File: src/rtl/mips_pkg.sv
// ---------------------------------------------------------------------------
// mips_pkg
// Definitions shared by the ID/EX pipeline register and its forwarding logic.
//   fwd_sel_e : ALU operand mux select codes
//                 FWD_REG   - operand comes from the register file read
//                 FWD_EXMEM - operand comes from the EX/MEM ALU result
//                 FWD_MEMWB - operand comes from the MEM/WB writeback value
//   CTRL_*    : bit positions inside the MEM and WB control bundles
// ---------------------------------------------------------------------------
package mips_pkg;

    typedef enum logic [1:0] {
        FWD_REG   = 2'b00,
        FWD_EXMEM = 2'b01,
        FWD_MEMWB = 2'b10
    } fwd_sel_e;

    localparam int CTRL_MEM_READ      = 0;
    localparam int CTRL_MEM_WRITE     = 1;
    localparam int CTRL_WB_REG_WRITE  = 0;
    localparam int CTRL_WB_MEM_TO_REG = 1;

endpackage

File: src/rtl/id_ex_stage_if.sv
// ---------------------------------------------------------------------------
// id_ex_stage_if
// Signal bundle of the ID/EX pipeline register.
//   pipeline control : enable, stall, flush
//   decode side      : in_valid, in_pc_next, in_reg_a/b, in_imm,
//                      in_rs/rt/rd, in_ctrl_ex/mem/wb
//   forwarding side  : in_exmem_rd/reg_write, in_memwb_rd/reg_write
//   EX side          : out_* registered copies, out_select_a/b, out_load_use
// Modports:
//   master - the environment that drives the stage (decode, hazard unit)
//   slave  - the ID/EX stage itself
// ---------------------------------------------------------------------------
interface id_ex_stage_if #(
    parameter int len_data     = 32,
    parameter int len_addr     = 5,
    parameter int len_ctrl_ex  = 6,
    parameter int len_ctrl_mem = 2,
    parameter int len_ctrl_wb  = 2
);
    logic                    enable;
    logic                    stall;
    logic                    flush;

    logic                    in_valid;
    logic [len_data-1:0]     in_pc_next;
    logic [len_data-1:0]     in_reg_a;
    logic [len_data-1:0]     in_reg_b;
    logic [len_data-1:0]     in_imm;
    logic [len_addr-1:0]     in_rs;
    logic [len_addr-1:0]     in_rt;
    logic [len_addr-1:0]     in_rd;
    logic [len_ctrl_ex-1:0]  in_ctrl_ex;
    logic [len_ctrl_mem-1:0] in_ctrl_mem;
    logic [len_ctrl_wb-1:0]  in_ctrl_wb;

    logic [len_addr-1:0]     in_exmem_rd;
    logic                    in_exmem_reg_write;
    logic [len_addr-1:0]     in_memwb_rd;
    logic                    in_memwb_reg_write;

    logic                    out_valid;
    logic [len_data-1:0]     out_pc_next;
    logic [len_data-1:0]     out_reg_a;
    logic [len_data-1:0]     out_reg_b;
    logic [len_data-1:0]     out_imm;
    logic [len_addr-1:0]     out_rs;
    logic [len_addr-1:0]     out_rt;
    logic [len_addr-1:0]     out_rd;
    logic [len_ctrl_ex-1:0]  out_ctrl_ex;
    logic [len_ctrl_mem-1:0] out_ctrl_mem;
    logic [len_ctrl_wb-1:0]  out_ctrl_wb;
    logic [1:0]              out_select_a;
    logic [1:0]              out_select_b;
    logic                    out_load_use;

    modport master (
        output enable, stall, flush,
        output in_valid, in_pc_next, in_reg_a, in_reg_b, in_imm,
        output in_rs, in_rt, in_rd, in_ctrl_ex, in_ctrl_mem, in_ctrl_wb,
        output in_exmem_rd, in_exmem_reg_write, in_memwb_rd, in_memwb_reg_write,
        input  out_valid, out_pc_next, out_reg_a, out_reg_b, out_imm,
        input  out_rs, out_rt, out_rd, out_ctrl_ex, out_ctrl_mem, out_ctrl_wb,
        input  out_select_a, out_select_b, out_load_use
    );

    modport slave (
        input  enable, stall, flush,
        input  in_valid, in_pc_next, in_reg_a, in_reg_b, in_imm,
        input  in_rs, in_rt, in_rd, in_ctrl_ex, in_ctrl_mem, in_ctrl_wb,
        input  in_exmem_rd, in_exmem_reg_write, in_memwb_rd, in_memwb_reg_write,
        output out_valid, out_pc_next, out_reg_a, out_reg_b, out_imm,
        output out_rs, out_rt, out_rd, out_ctrl_ex, out_ctrl_mem, out_ctrl_wb,
        output out_select_a, out_select_b, out_load_use
    );

endinterface

File: src/rtl/id_ex_stage_forwarding_unit.sv
// ---------------------------------------------------------------------------
// forwarding_unit
// Combinational ALU operand forwarding select generation for the EX stage.
//   valid_i             : EX stage holds a real instruction
//   rs_i, rt_i          : source registers of the EX stage instruction
//   exmem_rd_i/_reg_write_i : destination/write enable in EX/MEM
//   memwb_rd_i/_reg_write_i : destination/write enable in MEM/WB
//   select_a_o/_b_o     : fwd_sel_e code for operand A (rs) / B (rt)
// EX/MEM is the younger producer, so it wins when both stages match.
// Register 0 is hardwired to zero and is never forwarded.
// ---------------------------------------------------------------------------
module forwarding_unit
    import mips_pkg::*;
#(
    parameter int len_addr = 5
) (
    input  logic                valid_i,
    input  logic [len_addr-1:0] rs_i,
    input  logic [len_addr-1:0] rt_i,
    input  logic [len_addr-1:0] exmem_rd_i,
    input  logic                exmem_reg_write_i,
    input  logic [len_addr-1:0] memwb_rd_i,
    input  logic                memwb_reg_write_i,
    output logic [1:0]          select_a_o,
    output logic [1:0]          select_b_o
);

    function automatic fwd_sel_e pick(input logic [len_addr-1:0] src);
        fwd_sel_e sel;
        sel = FWD_REG;
        if (valid_i && exmem_reg_write_i && (exmem_rd_i != '0) && (exmem_rd_i == src))
            sel = FWD_EXMEM;
        else if (valid_i && memwb_reg_write_i && (memwb_rd_i != '0) && (memwb_rd_i == src))
            sel = FWD_MEMWB;
        return sel;
    endfunction

    always_comb begin
        select_a_o = pick(rs_i);
        select_b_o = pick(rt_i);
    end

endmodule

File: src/rtl/id_ex_stage.sv
// ---------------------------------------------------------------------------
// id_ex_stage
// ID/EX pipeline register of the 5-stage MIPS core.
//   clk   : rising-edge clock
//   reset : asynchronous, active-high; clears every register
//   bus   : id_ex_stage_if.slave
//             enable=0 freezes all state; flush clears everything;
//             stall inserts a bubble (control/valid cleared, data held);
//             otherwise the decode inputs are captured.
//           Also produces the operand forwarding selects and the
//           load-use hazard flag against the instruction in decode.
// ---------------------------------------------------------------------------
module id_ex_stage
    import mips_pkg::*;
#(
    parameter int len_data     = 32,
    parameter int len_addr     = 5,
    parameter int len_ctrl_ex  = 6,
    parameter int len_ctrl_mem = 2,
    parameter int len_ctrl_wb  = 2
) (
    input  logic          clk,
    input  logic          reset,
    id_ex_stage_if.slave  bus
);

    logic                    valid_q,    valid_d;
    logic [len_data-1:0]     pc_next_q,  pc_next_d;
    logic [len_data-1:0]     reg_a_q,    reg_a_d;
    logic [len_data-1:0]     reg_b_q,    reg_b_d;
    logic [len_data-1:0]     imm_q,      imm_d;
    logic [len_addr-1:0]     rs_q,       rs_d;
    logic [len_addr-1:0]     rt_q,       rt_d;
    logic [len_addr-1:0]     rd_q,       rd_d;
    logic [len_ctrl_ex-1:0]  ctrl_ex_q,  ctrl_ex_d;
    logic [len_ctrl_mem-1:0] ctrl_mem_q, ctrl_mem_d;
    logic [len_ctrl_wb-1:0]  ctrl_wb_q,  ctrl_wb_d;

    // Next-state: flush > stall > load. The enable gate sits on the
    // register itself so a frozen stage keeps whatever it holds, bubble
    // included.
    always_comb begin
        valid_d    = valid_q;
        pc_next_d  = pc_next_q;
        reg_a_d    = reg_a_q;
        reg_b_d    = reg_b_q;
        imm_d      = imm_q;
        rs_d       = rs_q;
        rt_d       = rt_q;
        rd_d       = rd_q;
        ctrl_ex_d  = ctrl_ex_q;
        ctrl_mem_d = ctrl_mem_q;
        ctrl_wb_d  = ctrl_wb_q;

        if (bus.flush) begin
            valid_d    = 1'b0;
            pc_next_d  = '0;
            reg_a_d    = '0;
            reg_b_d    = '0;
            imm_d      = '0;
            rs_d       = '0;
            rt_d       = '0;
            rd_d       = '0;
            ctrl_ex_d  = '0;
            ctrl_mem_d = '0;
            ctrl_wb_d  = '0;
        end else if (bus.stall) begin
            // Bubble: kill side effects, keep operands for the replay.
            valid_d    = 1'b0;
            ctrl_ex_d  = '0;
            ctrl_mem_d = '0;
            ctrl_wb_d  = '0;
        end else begin
            valid_d    = bus.in_valid;
            pc_next_d  = bus.in_pc_next;
            reg_a_d    = bus.in_reg_a;
            reg_b_d    = bus.in_reg_b;
            imm_d      = bus.in_imm;
            rs_d       = bus.in_rs;
            rt_d       = bus.in_rt;
            rd_d       = bus.in_rd;
            ctrl_ex_d  = bus.in_ctrl_ex;
            ctrl_mem_d = bus.in_ctrl_mem;
            ctrl_wb_d  = bus.in_ctrl_wb;
        end
    end

    always_ff @(posedge clk or posedge reset) begin
        if (reset) begin
            valid_q    <= 1'b0;
            pc_next_q  <= '0;
            reg_a_q    <= '0;
            reg_b_q    <= '0;
            imm_q      <= '0;
            rs_q       <= '0;
            rt_q       <= '0;
            rd_q       <= '0;
            ctrl_ex_q  <= '0;
            ctrl_mem_q <= '0;
            ctrl_wb_q  <= '0;
        end else if (bus.enable) begin
            valid_q    <= valid_d;
            pc_next_q  <= pc_next_d;
            reg_a_q    <= reg_a_d;
            reg_b_q    <= reg_b_d;
            imm_q      <= imm_d;
            rs_q       <= rs_d;
            rt_q       <= rt_d;
            rd_q       <= rd_d;
            ctrl_ex_q  <= ctrl_ex_d;
            ctrl_mem_q <= ctrl_mem_d;
            ctrl_wb_q  <= ctrl_wb_d;
        end
    end

    assign bus.out_valid    = valid_q;
    assign bus.out_pc_next  = pc_next_q;
    assign bus.out_reg_a    = reg_a_q;
    assign bus.out_reg_b    = reg_b_q;
    assign bus.out_imm      = imm_q;
    assign bus.out_rs       = rs_q;
    assign bus.out_rt       = rt_q;
    assign bus.out_rd       = rd_q;
    assign bus.out_ctrl_ex  = ctrl_ex_q;
    assign bus.out_ctrl_mem = ctrl_mem_q;
    assign bus.out_ctrl_wb  = ctrl_wb_q;

    forwarding_unit #(
        .len_addr (len_addr)
    ) u_fwd (
        .valid_i           (valid_q),
        .rs_i              (rs_q),
        .rt_i              (rt_q),
        .exmem_rd_i        (bus.in_exmem_rd),
        .exmem_reg_write_i (bus.in_exmem_reg_write),
        .memwb_rd_i        (bus.in_memwb_rd),
        .memwb_reg_write_i (bus.in_memwb_reg_write),
        .select_a_o        (bus.out_select_a),
        .select_b_o        (bus.out_select_b)
    );

    // A load in EX whose target is read by the instruction in decode cannot
    // be covered by forwarding; the hazard unit answers with a one-cycle stall.
    assign bus.out_load_use = valid_q && ctrl_mem_q[CTRL_MEM_READ] && (rt_q != '0) &&
                              bus.in_valid && ((rt_q == bus.in_rs) || (rt_q == bus.in_rt));

endmodule

File: src/flat_wrapper.sv
// flat-port wrapper written by rule: the top's interface ports become plain ports
module id_ex_stage_flat import mips_pkg::*;
#(
    parameter int len_data     = 32,
    parameter int len_addr     = 5,
    parameter int len_ctrl_ex  = 6,
    parameter int len_ctrl_mem = 2,
    parameter int len_ctrl_wb  = 2
)
  (clk, reset, bus_enable, bus_stall, bus_flush, bus_in_valid, bus_in_pc_next, bus_in_reg_a, bus_in_reg_b, bus_in_imm, bus_in_rs, bus_in_rt, bus_in_rd, bus_in_ctrl_ex, bus_in_ctrl_mem, bus_in_ctrl_wb, bus_in_exmem_rd, bus_in_exmem_reg_write, bus_in_memwb_rd, bus_in_memwb_reg_write, bus_out_valid, bus_out_pc_next, bus_out_reg_a, bus_out_reg_b, bus_out_imm, bus_out_rs, bus_out_rt, bus_out_rd, bus_out_ctrl_ex, bus_out_ctrl_mem, bus_out_ctrl_wb, bus_out_select_a, bus_out_select_b, bus_out_load_use);
  id_ex_stage_if #(.len_data(len_data), .len_addr(len_addr), .len_ctrl_ex(len_ctrl_ex), .len_ctrl_mem(len_ctrl_mem), .len_ctrl_wb(len_ctrl_wb)) bus_i ();
  input  logic clk;
  input  logic reset;
  input wire logic [$bits(bus_i.enable)-1:0] bus_enable;
  input wire logic [$bits(bus_i.stall)-1:0] bus_stall;
  input wire logic [$bits(bus_i.flush)-1:0] bus_flush;
  input wire logic [$bits(bus_i.in_valid)-1:0] bus_in_valid;
  input wire logic [$bits(bus_i.in_pc_next)-1:0] bus_in_pc_next;
  input wire logic [$bits(bus_i.in_reg_a)-1:0] bus_in_reg_a;
  input wire logic [$bits(bus_i.in_reg_b)-1:0] bus_in_reg_b;
  input wire logic [$bits(bus_i.in_imm)-1:0] bus_in_imm;
  input wire logic [$bits(bus_i.in_rs)-1:0] bus_in_rs;
  input wire logic [$bits(bus_i.in_rt)-1:0] bus_in_rt;
  input wire logic [$bits(bus_i.in_rd)-1:0] bus_in_rd;
  input wire logic [$bits(bus_i.in_ctrl_ex)-1:0] bus_in_ctrl_ex;
  input wire logic [$bits(bus_i.in_ctrl_mem)-1:0] bus_in_ctrl_mem;
  input wire logic [$bits(bus_i.in_ctrl_wb)-1:0] bus_in_ctrl_wb;
  input wire logic [$bits(bus_i.in_exmem_rd)-1:0] bus_in_exmem_rd;
  input wire logic [$bits(bus_i.in_exmem_reg_write)-1:0] bus_in_exmem_reg_write;
  input wire logic [$bits(bus_i.in_memwb_rd)-1:0] bus_in_memwb_rd;
  input wire logic [$bits(bus_i.in_memwb_reg_write)-1:0] bus_in_memwb_reg_write;
  output wire logic [$bits(bus_i.out_valid)-1:0] bus_out_valid;
  output wire logic [$bits(bus_i.out_pc_next)-1:0] bus_out_pc_next;
  output wire logic [$bits(bus_i.out_reg_a)-1:0] bus_out_reg_a;
  output wire logic [$bits(bus_i.out_reg_b)-1:0] bus_out_reg_b;
  output wire logic [$bits(bus_i.out_imm)-1:0] bus_out_imm;
  output wire logic [$bits(bus_i.out_rs)-1:0] bus_out_rs;
  output wire logic [$bits(bus_i.out_rt)-1:0] bus_out_rt;
  output wire logic [$bits(bus_i.out_rd)-1:0] bus_out_rd;
  output wire logic [$bits(bus_i.out_ctrl_ex)-1:0] bus_out_ctrl_ex;
  output wire logic [$bits(bus_i.out_ctrl_mem)-1:0] bus_out_ctrl_mem;
  output wire logic [$bits(bus_i.out_ctrl_wb)-1:0] bus_out_ctrl_wb;
  output wire logic [$bits(bus_i.out_select_a)-1:0] bus_out_select_a;
  output wire logic [$bits(bus_i.out_select_b)-1:0] bus_out_select_b;
  output wire logic [$bits(bus_i.out_load_use)-1:0] bus_out_load_use;
  assign bus_i.enable = bus_enable;
  assign bus_i.stall = bus_stall;
  assign bus_i.flush = bus_flush;
  assign bus_i.in_valid = bus_in_valid;
  assign bus_i.in_pc_next = bus_in_pc_next;
  assign bus_i.in_reg_a = bus_in_reg_a;
  assign bus_i.in_reg_b = bus_in_reg_b;
  assign bus_i.in_imm = bus_in_imm;
  assign bus_i.in_rs = bus_in_rs;
  assign bus_i.in_rt = bus_in_rt;
  assign bus_i.in_rd = bus_in_rd;
  assign bus_i.in_ctrl_ex = bus_in_ctrl_ex;
  assign bus_i.in_ctrl_mem = bus_in_ctrl_mem;
  assign bus_i.in_ctrl_wb = bus_in_ctrl_wb;
  assign bus_i.in_exmem_rd = bus_in_exmem_rd;
  assign bus_i.in_exmem_reg_write = bus_in_exmem_reg_write;
  assign bus_i.in_memwb_rd = bus_in_memwb_rd;
  assign bus_i.in_memwb_reg_write = bus_in_memwb_reg_write;
  assign bus_out_valid = bus_i.out_valid;
  assign bus_out_pc_next = bus_i.out_pc_next;
  assign bus_out_reg_a = bus_i.out_reg_a;
  assign bus_out_reg_b = bus_i.out_reg_b;
  assign bus_out_imm = bus_i.out_imm;
  assign bus_out_rs = bus_i.out_rs;
  assign bus_out_rt = bus_i.out_rt;
  assign bus_out_rd = bus_i.out_rd;
  assign bus_out_ctrl_ex = bus_i.out_ctrl_ex;
  assign bus_out_ctrl_mem = bus_i.out_ctrl_mem;
  assign bus_out_ctrl_wb = bus_i.out_ctrl_wb;
  assign bus_out_select_a = bus_i.out_select_a;
  assign bus_out_select_b = bus_i.out_select_b;
  assign bus_out_load_use = bus_i.out_load_use;
  id_ex_stage #(.len_data(len_data), .len_addr(len_addr), .len_ctrl_ex(len_ctrl_ex), .len_ctrl_mem(len_ctrl_mem), .len_ctrl_wb(len_ctrl_wb)) u_core (.clk(clk), .reset(reset), .bus(bus_i));
endmodule
File: config.mk
export PLATFORM = ihp-sg13g2
export DESIGN_NAME = id_ex_stage_flat
export DESIGN_NICKNAME = d
export VERILOG_FILES = /design/src/rtl/mips_pkg.sv /design/src/rtl/id_ex_stage_if.sv /design/src/rtl/id_ex_stage_forwarding_unit.sv /design/src/rtl/id_ex_stage.sv /design/src/flat_wrapper.sv
export SDC_FILE = /design/constraint.sdc
export NUM_CORES = 1
export LEC_CHECK = 0
export BUFFER_PORTS_ARGS = -buffer_cell sg13g2_buf_1
export CORE_MARGIN = 22
export CORE_UTILIZATION = 47
export CTS_CLUSTER_SIZE = 8
export DETAILED_ROUTE_END_ITERATION = 12
export PLACE_DENSITY_LB_ADDON = 0.15
export SLEW_MARGIN = 10
export SYNTH_ARGS = -nofsm -noshare
export SYNTH_HDL_FRONTEND = slang
export SYNTH_HIERARCHICAL = 1
export SYNTH_SLANG_ARGS = --single-unit
File: constraint.sdc
create_clock -name clk -period 3.6 [get_ports clk]
set_input_delay 0.18 -clock clk [delete_from_list [all_inputs] [get_ports clk]]
set_output_delay 0.18 -clock clk [all_outputs]
set_load 0.02 [all_outputs]
==> results of run 1 <==
-- routing by layer --
layer	routed length, µm	vias to the layer above	GRT usage
Metal5	0	-	0
Metal3	14300	230	0.163
Metal1	-	3089	-
Metal2	17900	2989	0.295
Metal4	1500	0	0.00631
-- logic make-up (layout without fill, tap and decap cells) --
logic type	count (synthesis)	after routing	synth area share
AO/OA/AOI/OAI	156	156	0.149
XOR/XNOR	30	30	0.0384
buffers and inverters	191	738	0.122
flip-flops	154	154	0.666
AND/OR/NAND/NOR	24	24	0.0247
-- flip-flops by register name, summed over array words and instances (netlist names) --
signal and cells:
u_core/bus.out_ctrl_ex 6, u_core/bus.out_ctrl_mem 2, u_core/bus.out_ctrl_wb 2, u_core/bus.out_imm 32, u_core/bus.out_pc_next 32, u_core/bus.out_rd 5
u_core/bus.out_reg_a 32, u_core/bus.out_reg_b 32, u_core/bus.out_rs 5, u_core/bus.out_rt 5, u_core/bus.out_valid 1
-- cells in the final DEF (no fill, tap or decap) --
| cell type | instances |
|---|---|
| nand2b_1 | 1 |
| nand2_1 | 2 |
| nor2b_1 | 1 |
| nor3_1 | 2 |
| inv_1 | 163 |
| nor4_1 | 4 |
| a21oi_1 | 1 |
| dfrbpq_1 | 154 |
| nor4_2 | 3 |
| xor2_1 | 10 |
| a22oi_1 | 154 |
| nor3_2 | 1 |
| buf_8 | 33 |
| buf_16 | 16 |
| buf_1 | 401 |
| nor2b_2 | 1 |
| dlygate4sd3_1 | 124 |
| buf_2 | 1 |
| o21ai_1 | 1 |
| and2_1 | 2 |
| xnor2_1 | 20 |
| nand3_1 | 2 |
| nand4_1 | 5 |
-- stage by stage --
| stage | worst slack, ns | power, mW |
|---|---|---|
| 3_5_place_dp | 1.81 | 2.91 |
| 2_1_floorplan | 0.589 | 2.76 |
| 6_report | 2.06 | 4.87 |
| 4_1_cts | 2.04 | 4.88 |
| 5_1_grt | 1.95 | 5.01 |
| 3_3_place_gp | 1.93 | 2.90 |
-- worst max-delay path by stage --
stage / end / depth (start not counted)
after floorplan: u_core/bus.out_ctrl_ex[0] / 1
after global placement: u_core/bus.out_reg_a[14] / 9
after detailed placement: u_core/bus.out_reg_a[11] / 9
after CTS: bus_out_select_b[1] / 5
after global routing: bus_out_select_b[1] / 5
final: bus_out_select_b[1] / 5
-- repair_timing --
action,CTS,global route
resized for setup,0,0
hold buffers,123,1
endpoints found under the hold margin,123,1
setup buffers,0,0
-- power by group through the flow --
stage / Clock [mW] / Combinational, mW / Sequential, mW
6_report: 1.89 / 0.457 / 2.53
5_1_grt: 1.98 / 0.495 / 2.54
4_1_cts: 1.90 / 0.451 / 2.53
3_5_place_dp: 0 / 0.366 / 2.55
3_3_place_gp: 0 / 0.359 / 2.54
2_1_floorplan: 0 / 0.139 / 2.62
-- cell type report --
type | instances | area, µm² | share of cell area
sequential | 154 | 7540 | 0.436
multi-input combinational | 210 | 2410 | 0.139
clock buffer | 49 | 1500 | 0.0870
timing repair buffer | 526 | 4940 | 0.286
inverter | 157 | 855 | 0.0494
clock inverter | 6 | 32.7 | 0.00189
-- worst max-delay path: cells and delay by family, from the launching register on --
| family | cells | cell delay, ns |
|---|---|---|
| xor+xnor | 1 | 0.15 |
| buf+inv | 1 | 0.13 |
| simple gates | 3 | 0.42 |
| flops | 1 | 0.30 |
==> run summary, run 1 <==
clock root buffer - buf_8
Synth top area share - 0.666
Total GRT Usage - 0.112
GP Congestion - 0.625
part of the power in the clock network - 0.387
CTS max path bufs - 3
post-synthesis sequential area ratio - 0.666
DR iter-0 viols - 421
initial core utilization - 0.484
run status - complete, but fails checks
clk sink count - 154
Final #Nets - 1,269
R2R cell count - 2
worst setup path start - u_core/bus.out_rt[1]
yosys warns - 5
Critical Path End Type - primary output
max-fanout violation count - 1
MaxCap Viol Count - 0
Synth area leaders - dfrbpq_1 67%, a22oi_1 15%, inv_1 7.5%, buf_8 3.1%, xnor2_1 2.6%
Die Y - 199 µm
syn_area_per_cell - 20.4 µm²
HP Start - bus_in_reg_a[6]
Post-synth top cells - 157 x inv_1, 154 x a22oi_1, 154 x dfrbpq_1
Post-route DRC - 0
final setup fails - 0
Switching Share - 0.179
Area after DPL - 0.0137 mm²
R2R Path Start - u_core/bus.out_rt[1]
crit path cell chain - xnor2_1 > nand4_1 > nor4_2 > nor4_1 > buf_1
setup repair after global routing missed its margin - false
GR Overflow Total - 0
P_leak - 544 nW
hpwl dp - 25,200 µm
Pint - 4.00 mW
# rows - 40
slowest stage cell, crit path - dfrbpq_1
worst flop-to-flop path endpoint - u_core/bus.out_rt[1]
Final Max Slew Viols - 0
Design Area, Final - 0.0173 mm²
Crit path required time - 3.42 ns
worst-margin pin slew - 0.496 ns
Reg power frac - 0.519
vias in the first global route - 6,442
post-DR wirelength/cell - 30.6 µm
Vias - 6,308
peak supply drop - 3190 µV
diodes inserted - 0
CTS tree - done
Worst-path clk slew - 0.02 ns
critical path arrival - 1.36 ns
most instantiated library cell after synthesis - inv_1
final hold viol count - 0
Slew HR - 0.802
Die Wd - 199 µm
crit-path max FO - 7
Port Buf Inserts - 329
mapped cell area - 0.0113 mm²
Hold Path Depth - 3
P_sw - 875 µW
total CTS buffers - 49
Layout area overhead - 52.5%
part of the cycle the worst path needs - 0.428
Syn Inst Count - 555
Post-DRT Antenna Nets - 0
# fillers - 935
critical path class - flop to primary output
core area - 0.0234 mm²
post-synth cell types - 22
total wire length - 33,700 µm
global-route wire length before repair - 49,400 µm
hold slack - 0.0131 ns
Synth area leader - dfrbpq_1
die area - 0.0397 mm²
dpl cells - 923
share of cells above drive strength 1 - 0.0499
clock latency on the worst-skew pair - 0.36 ns
Synth Register Bits - 154
worst hold path class - input port to flop
initial antenna violation count - 0
P per Cell Area - 282 mW/mm²
failing checks - max-fanout violations
largest net degree at the start of global routing - 17
fin crit period - 1.54 ns
IO Pins - 330
TAP cells - 0
synthesized net count - 726
WHS Endpoint - u_core/bus.out_reg_a[6]
final core utilization - 0.738
setup_tns - 0 ns
CP max stage delay - 0.30 ns
Synth Flop Type - dfrbpq_1
H-Tree Level Count - 5
First-pass DRT Iterations - 4
Logic pwr share - 0.094
FMAX - 0.648 GHz
Finished Layout Cells - 1,102
vias per inst - 5.72
CP Launch Type - flop
Setup Skew - 0 ns
r2r setup slk - 3.01 ns
Power figures use the tool's default switching activity.
==> run 2: changes to the inputs <==
- CORE_UTILIZATION: 47 -> 43
- clock period: 3.6 -> 1.41 ns (I/O delays scaled with it)
==> run 2 against run 1 <==
Effect of this change:
- the flow still finishes with violations (max-fanout violations)
- clock skew unchanged
- wire length up 3.4%
- global-route usage down 0.48 points
- setup slack worse by 2.0 ns
- core utilization down 3.7 points
- flip-flop and latch count unchanged
- non-clock buffer count up 44
- sequential share of layout area down 1.7 points
- final cell count up 4.0%
- sequential power rose to 2.6 times the previous value
- final area up 4.3%
- critical endpoint is now bus_out_select_a[1]
==> run summary, run 2 (synthesized netlist as in run 1, its figures left out) <==
die area - 0.0426 mm² (+7.2%)
P_leak - 661 nW (+21%)
GR Overflow Total - 0 (unchanged)
FMAX - 0.737 GHz
IO Pins - 330 (unchanged)
run status - complete, but fails checks
vias per inst - 5.62 (-1.9%)
failing checks - max-fanout violations
fin crit period - 1.36 ns
Final #Nets - 1,313 (+3.5%)
Finished Layout Cells - 1,146 (+4.0%)
PnR worst setup slack - 0.0527 ns (-2.00 ns)
# rows - 42 (+5.0%)
DR iter-0 viols - 485 (+15%)
# fillers - 1,070 (+14%)
# Post-CTS Setup Buffers - 0 (unchanged)
worst-margin pin slew - 0.257 ns (-0.240 ns)
CTS tree - done
CP top delay family - simple AND/OR/NAND/NOR gates
R2R cell count - 3 (+1)
max-fanout violation count - 1 (unchanged)
Post-route DRC - 0 (unchanged)
Die Wd - 206 µm (+3.5%)
setup repair after global routing missed its margin - true
crit path cell chain - xnor2_1 > nand4_1 > nor4_2 > nor4_1 > buf_2
slowest stage cell, crit path - nor4_2
MaxCap Viol Count - 0 (unchanged)
part of the cycle the worst path needs - 0.963
post-DR wirelength/cell - 30.4 µm (-0.53%)
initial core utilization - 0.440 (-0.0435)
Crit path required time - 1.34 ns (-2.08 ns)
critical path arrival - 1.29 ns (-0.07 ns)
Metal4 wire len - 1460 µm (-2.7%)
Metal3 Wirelength - 14,300 µm (about the same)
Hold Path Depth - 4 (+1)
Worst-path clk slew - 0.02 ns (about the same)
critical path class - flop to primary output
WL Metal2 - 19,100 µm (+6.7%)
final setup fails - 0 (unchanged)
dpl cells - 935 (+1.3%)
First-pass DRT Iterations - 4 (unchanged)
initial antenna violation count - 0 (unchanged)
clock root buffer - buf_8
diodes inserted - 0 (unchanged)
Total GRT Usage - 0.107 (-0.00481)
Vias - 6,435 (+2.0%)
Critical Path End Type - primary output
vias in the first global route - 6,576 (+2.1%)
peak supply drop - 12,200 µV (+280%)
H-Tree Level Count - 5 (unchanged)
Die Y - 206 µm (+3.5%)
Layout area overhead - 59.1%
dpl ws - 0.311 ns (-1.50 ns)
total CTS buffers - 49 (unchanged)
most frequent cells in the layout - 393 x buf_1, 162 x inv_1, 156 x dlygate4sd3_1
CTS max path bufs - 3 (unchanged)
GP Congestion - 0.616 (-1.4%)
CP Launch Type - flop
CP max stage delay - 0.23 ns (-0.07 ns)
crit-path max FO - 4 (-3)
hold slack - 0.0296 ns (+0.0165 ns)
final hold viol count - 0 (unchanged)
Levels on crit path - 5 (unchanged)
largest net degree at the start of global routing - 17 (unchanged)
global-route wire length before repair - 50,700 µm (+2.7%)
share of cells above drive strength 1 - 0.0733 (+0.0234)
buffer and inverter count on the worst path - 1 (unchanged)
core area - 0.0258 mm² (+9.9%)
Setup Skew - 0 ns (unchanged)
TAP cells - 0 (unchanged)
clk sink count - 154 (unchanged)
commonest non-fill, non-tap cell in the layout - buf_1
Post-DRT Antenna Nets - 0 (unchanged)
Final Max Slew Viols - 0 (unchanged)
Port Buf Inserts - 329 (unchanged)
final core utilization - 0.700 (-0.0373)
Slew HR - 0.898 (+0.0956)
hpwl dp - 25,700 µm (+2.2%)
clock latency on the worst-skew pair - 0.37 ns (about the same)
worst hold path class - input port to flop
P per Cell Area - 695 mW/mm² (+150%)
total wire length - 34,900 µm (+3.4%)
run 2: cell types whose count changed in the layout (fill, tap and decap cells not counted):
cell and change:
inv_4 +1, dlygate4sd3_1 +32, dfrbpq_1 -8, buf_4 +4
dfrbpq_2 +8, buf_1 -8, inv_1 -1, buf_8 +4
buf_2 +12
run 2: cell type report:
| type | instances | area, µm² | share of cell area |
|---|---|---|---|
| sequential | 154 | 7560 | 0.419 |
| timing repair buffer | 570 | 5670 | 0.314 |
| inverter | 157 | 860 | 0.0477 |
| multi-input combinational | 210 | 2410 | 0.134 |
| clock inverter | 6 | 32.7 | 0.00181 |
| clock buffer | 49 | 1500 | 0.0834 |
run 2: worst register-to-register path: stages, from the launching register on:
cell and delay (ns):
dfrbpq_1 0.21, a22oi_1 0.08, dlygate4sd3_1 0.39, inv_1 0.03
run 2: layer usage:
metal	vias up	GRT usage	share of wire
Metal1	3173	-	-
Metal2	3039	0.289	0.55
Metal3	221	0.152	0.41
Metal4	2	0.00440	0.042
Metal5	-	0	0.00046
run 2: report_power, final:
| part | switching, mW | internal [mW] |
|---|---|---|
| Sequential | 0.139 | 6.33 |
| Clock | 1.44 | 3.37 |
| Combinational | 0.663 | 0.583 |
| Total | 2.25 | 10.3 |
run 2: timing repair:
action | 4_1_cts | 5_1_grt
cloned | 0 | 0
pin swaps | 0 | 1
hold buffers | 156 | 0
setup endpoints to repair | 1 | 4
endpoints found under the hold margin | 154 | 0
gates resized for setup | 1 | 8
run 2: final timing paths:
kind | from | endpoint | slack, ns
setup / recovery | u_core/bus.out_rs[1] | bus_out_select_a[1] | 0.05
min in group asynchronous | reset | u_core/bus.out_pc_next[28] | 0.08
hold reg to reg | u_core/bus.out_reg_b[24] | u_core/bus.out_reg_b[24] | 0.32
max in group asynchronous | reset | u_core/bus.out_ctrl_ex[4] | 0.89
setup reg to reg | u_core/bus.out_ctrl_mem[0] | u_core/bus.out_ctrl_mem[0] | 0.59
hold / removal | bus_enable | u_core/bus.out_valid | 0.03
run 2: stage by stage:
| stage | instance area [µm²] | power [mW] | setup TNS [ns] |
|---|---|---|---|
| finish | 18000 | 12.5 | 0 |
| global route | 18000 | 12.9 | -0.00542 |
| CTS | 18000 | 12.6 | 0 |
| detailed placement | 13900 | 7.46 | 0 |
| global placement | 13900 | 7.44 | 0 |
| floorplan | 11300 | 7.01 | 0 |
==> run 3: changes to the inputs <==
--- a/config.mk
+++ b/config.mk
@@ -9,3 +9,3 @@
 export CORE_MARGIN = 22
-export CORE_UTILIZATION = 43
+export CORE_UTILIZATION = 51
 export CTS_CLUSTER_SIZE = 8
==> constraint.sdc (replaced) <==
create_clock -name clk -period 1.7 [get_ports clk]
set_input_delay 0.085 -clock clk [delete_from_list [all_inputs] [get_ports clk]]
set_output_delay 0.085 -clock clk [all_outputs]
set_load 0.1 [all_outputs]
==> run 3 against run 2 <==
Effect of this change:
- the flow still finishes with violations (max-fanout violations)
- sequential power is 17% lower
- worst hold slack better by 0.015 ns
- global-route usage rose by 2.6 points
- critical path depth stayed put
- first-iteration DRC count is 16% higher
- clock-buffer cell count stayed put
- clock power shrank 16%
- flip-flop and latch count unchanged
- setup slack improved by 0.069 ns
- register-to-register slack better by 0.54 ns
- critical path type unchanged
- largest power group unchanged
==> run summary, run 3 (synthesized netlist as in run 1, its figures left out) <==
R2R cell count - 2 (-1)
Crit path required time - 1.62 ns (+0.28 ns)
Hold Path Depth - 4 (unchanged)
Worst-path clk slew - 0.03 ns (about the same)
CP Launch Type - flop
# Post-CTS Setup Buffers - 0 (unchanged)
H-Tree Level Count - 5 (unchanged)
Layout area overhead - 57.9%
die area - 0.0373 mm² (-12%)
setup_tns - 0 ns (unchanged)
largest net degree at the start of global routing - 17 (unchanged)
P per Cell Area - 627 mW/mm² (-9.7%)
Final Max Slew Viols - 0 (unchanged)
buffer and inverter count on the worst path - 1 (unchanged)
CP max stage delay - 0.37 ns (+0.14 ns)
initial core utilization - 0.517 (+0.0767)
crit-path max FO - 7 (+3)
IO Pins - 330 (unchanged)
Final #Nets - 1,307 (-0.46%)
total CTS buffers - 49 (unchanged)
Post-DRT Antenna Nets - 0 (unchanged)
Area after DPL - 0.0138 mm² (-0.65%)
Metal4 wire len - 2860 µm (+96%)
Metal3 Wirelength - 14,700 µm (+2.5%)
part of the cycle the worst path needs - 0.929
initial antenna violation count - 0 (unchanged)
slowest stage cell, crit path - buf_1
GR Overflow Total - 0 (unchanged)
total power - 11.2 mW (-10%)
# rows - 39 (-7.1%)
TAP cells - 0 (unchanged)
critical path arrival - 1.49 ns (+0.20 ns)
hpwl dp - 25,300 µm (-1.6%)
Critical Path End Type - primary output
core area - 0.0219 mm² (-15%)
CTS tree - done
CTS max path bufs - 3 (unchanged)
Port Buf Inserts - 329 (unchanged)
First-pass DRT Iterations - 4 (unchanged)
commonest non-fill, non-tap cell in the layout - buf_1
Die Y - 193 µm (-6.4%)
P_leak - 437 nW (-34%)
FMAX - 0.633 GHz
vias in the first global route - 6,856 (+4.3%)
Vias - 6,806 (+5.8%)
diodes inserted - 0 (unchanged)
post-DR wirelength/cell - 33.1 µm (+8.7%)
Slew HR - 0.816 (-0.0817)
share of cells above drive strength 1 - 0.0596 (-0.0136)
crit path cell chain - xor2_1 > nor3_1 > nand3_1 > a21oi_1 > buf_1
global-route wire length before repair - 54,500 µm (+7.4%)
clock latency on the worst-skew pair - 0.36 ns (about the same)
# fillers - 726 (-32%)
Die Wd - 193 µm (-6.4%)
fin crit period - 1.58 ns
Levels on crit path - 5 (unchanged)
Post-route DRC - 0 (unchanged)
CP top delay family - buffers and inverters
final setup fails - 0 (unchanged)
max-fanout violation count - 1 (unchanged)
total wire length - 37,700 µm (+8.1%)
clock root buffer - buf_8
Design Area, Final - 0.0179 mm² (-0.75%)
final hold viol count - 0 (unchanged)
MaxCap Viol Count - 0 (unchanged)
run status - complete, but fails checks
worst hold path class - input port to flop
vias per inst - 5.97 (+6.3%)
clk sink count - 154 (unchanged)
WL Metal2 - 20,200 µm (+5.7%)
failing checks - max-fanout violations
setup repair after global routing missed its margin - false
most frequent cells in the layout - 399 x buf_1, 162 x inv_1, 154 x dlygate4sd3_1, 154 x a22oi_1, 154 x dfrbpq_1
critical path class - flop to primary output
worst-margin pin slew - 0.462 ns (+0.205 ns)
Setup Skew - 0 ns (unchanged)
Total GRT Usage - 0.133 (+0.0259)
GP Congestion - 0.638 (+3.5%)
peak supply drop - 13,000 µV (+6.5%)
DR iter-0 viols - 563 (+16%)
run 3: power by group:
| part | switching, mW | internal, mW |
|---|---|---|
| Sequential | 0.117 | 5.24 |
| Clock | 1.26 | 2.80 |
| Combinational | 1.34 | 0.470 |
| Total | 2.71 | 8.51 |
run 3: through the flow:
step,setup WS [ns],cells,utilization,hold WS (ns)
6_report,0.121,1140,0.816,0.0449
5_1_grt,0.0509,1140,0.816,0.0288
4_1_cts,0.137,1140,0.816,0.0145
3_5_place_dp,0.528,931,0.631,0.263
3_3_place_gp,0.542,931,0.631,0.256
2_1_floorplan,-0.441,555,-,0.196
run 3: area by class of cell:
type | count | area [µm²] | area share
inverter | 157 | 856 | 0.0478
clock buffer | 49 | 1500 | 0.0840
sequential | 154 | 7540 | 0.421
clock inverter | 6 | 32.7 | 0.00182
multi-input combinational | 210 | 2430 | 0.136
timing repair buffer | 564 | 5530 | 0.309
run 3: final timing paths:
kind | from | slack, ns | end
setup reg to reg | u_core/bus.out_rt[1] | 1.13 | u_core/bus.out_rt[1]
setup / recovery | u_core/bus.out_rt[0] | 0.12 | bus_out_load_use
hold / removal | bus_enable | 0.04 | u_core/bus.out_ctrl_mem[0]
min in group asynchronous | reset | 0.16 | u_core/bus.out_imm[8]
hold reg to reg | u_core/bus.out_pc_next[0] | 0.31 | u_core/bus.out_pc_next[0]
max in group asynchronous | reset | 1.03 | u_core/bus.out_imm[29]
run 3: routing by layer:
layer   share of wire  GRT usage  vias to the layer above
Metal4          0.076     0.0154                        2
Metal5        0.00032          0                        -
Metal1              -          -                     3164
Metal3           0.39      0.177                      411
Metal2           0.54      0.365                     3229
run 3: worst reg2reg max path, delay by kind of cell, from the launching register on:
family | cells | stage delay, ns
AO/OA/AOI/OAI | 1 | 0.12
buffers and inverters | 1 | 0.05
flip-flops | 1 | 0.28
run 3: what timing repair did:
| item | in CTS | in global routing |
|---|---|---|
| setup endpoints to repair | 0 | 2 |
| hold buffers | 154 | 0 |
| gates resized for setup | 0 | 2 |
| hold endpoints to repair | 154 | 0 |
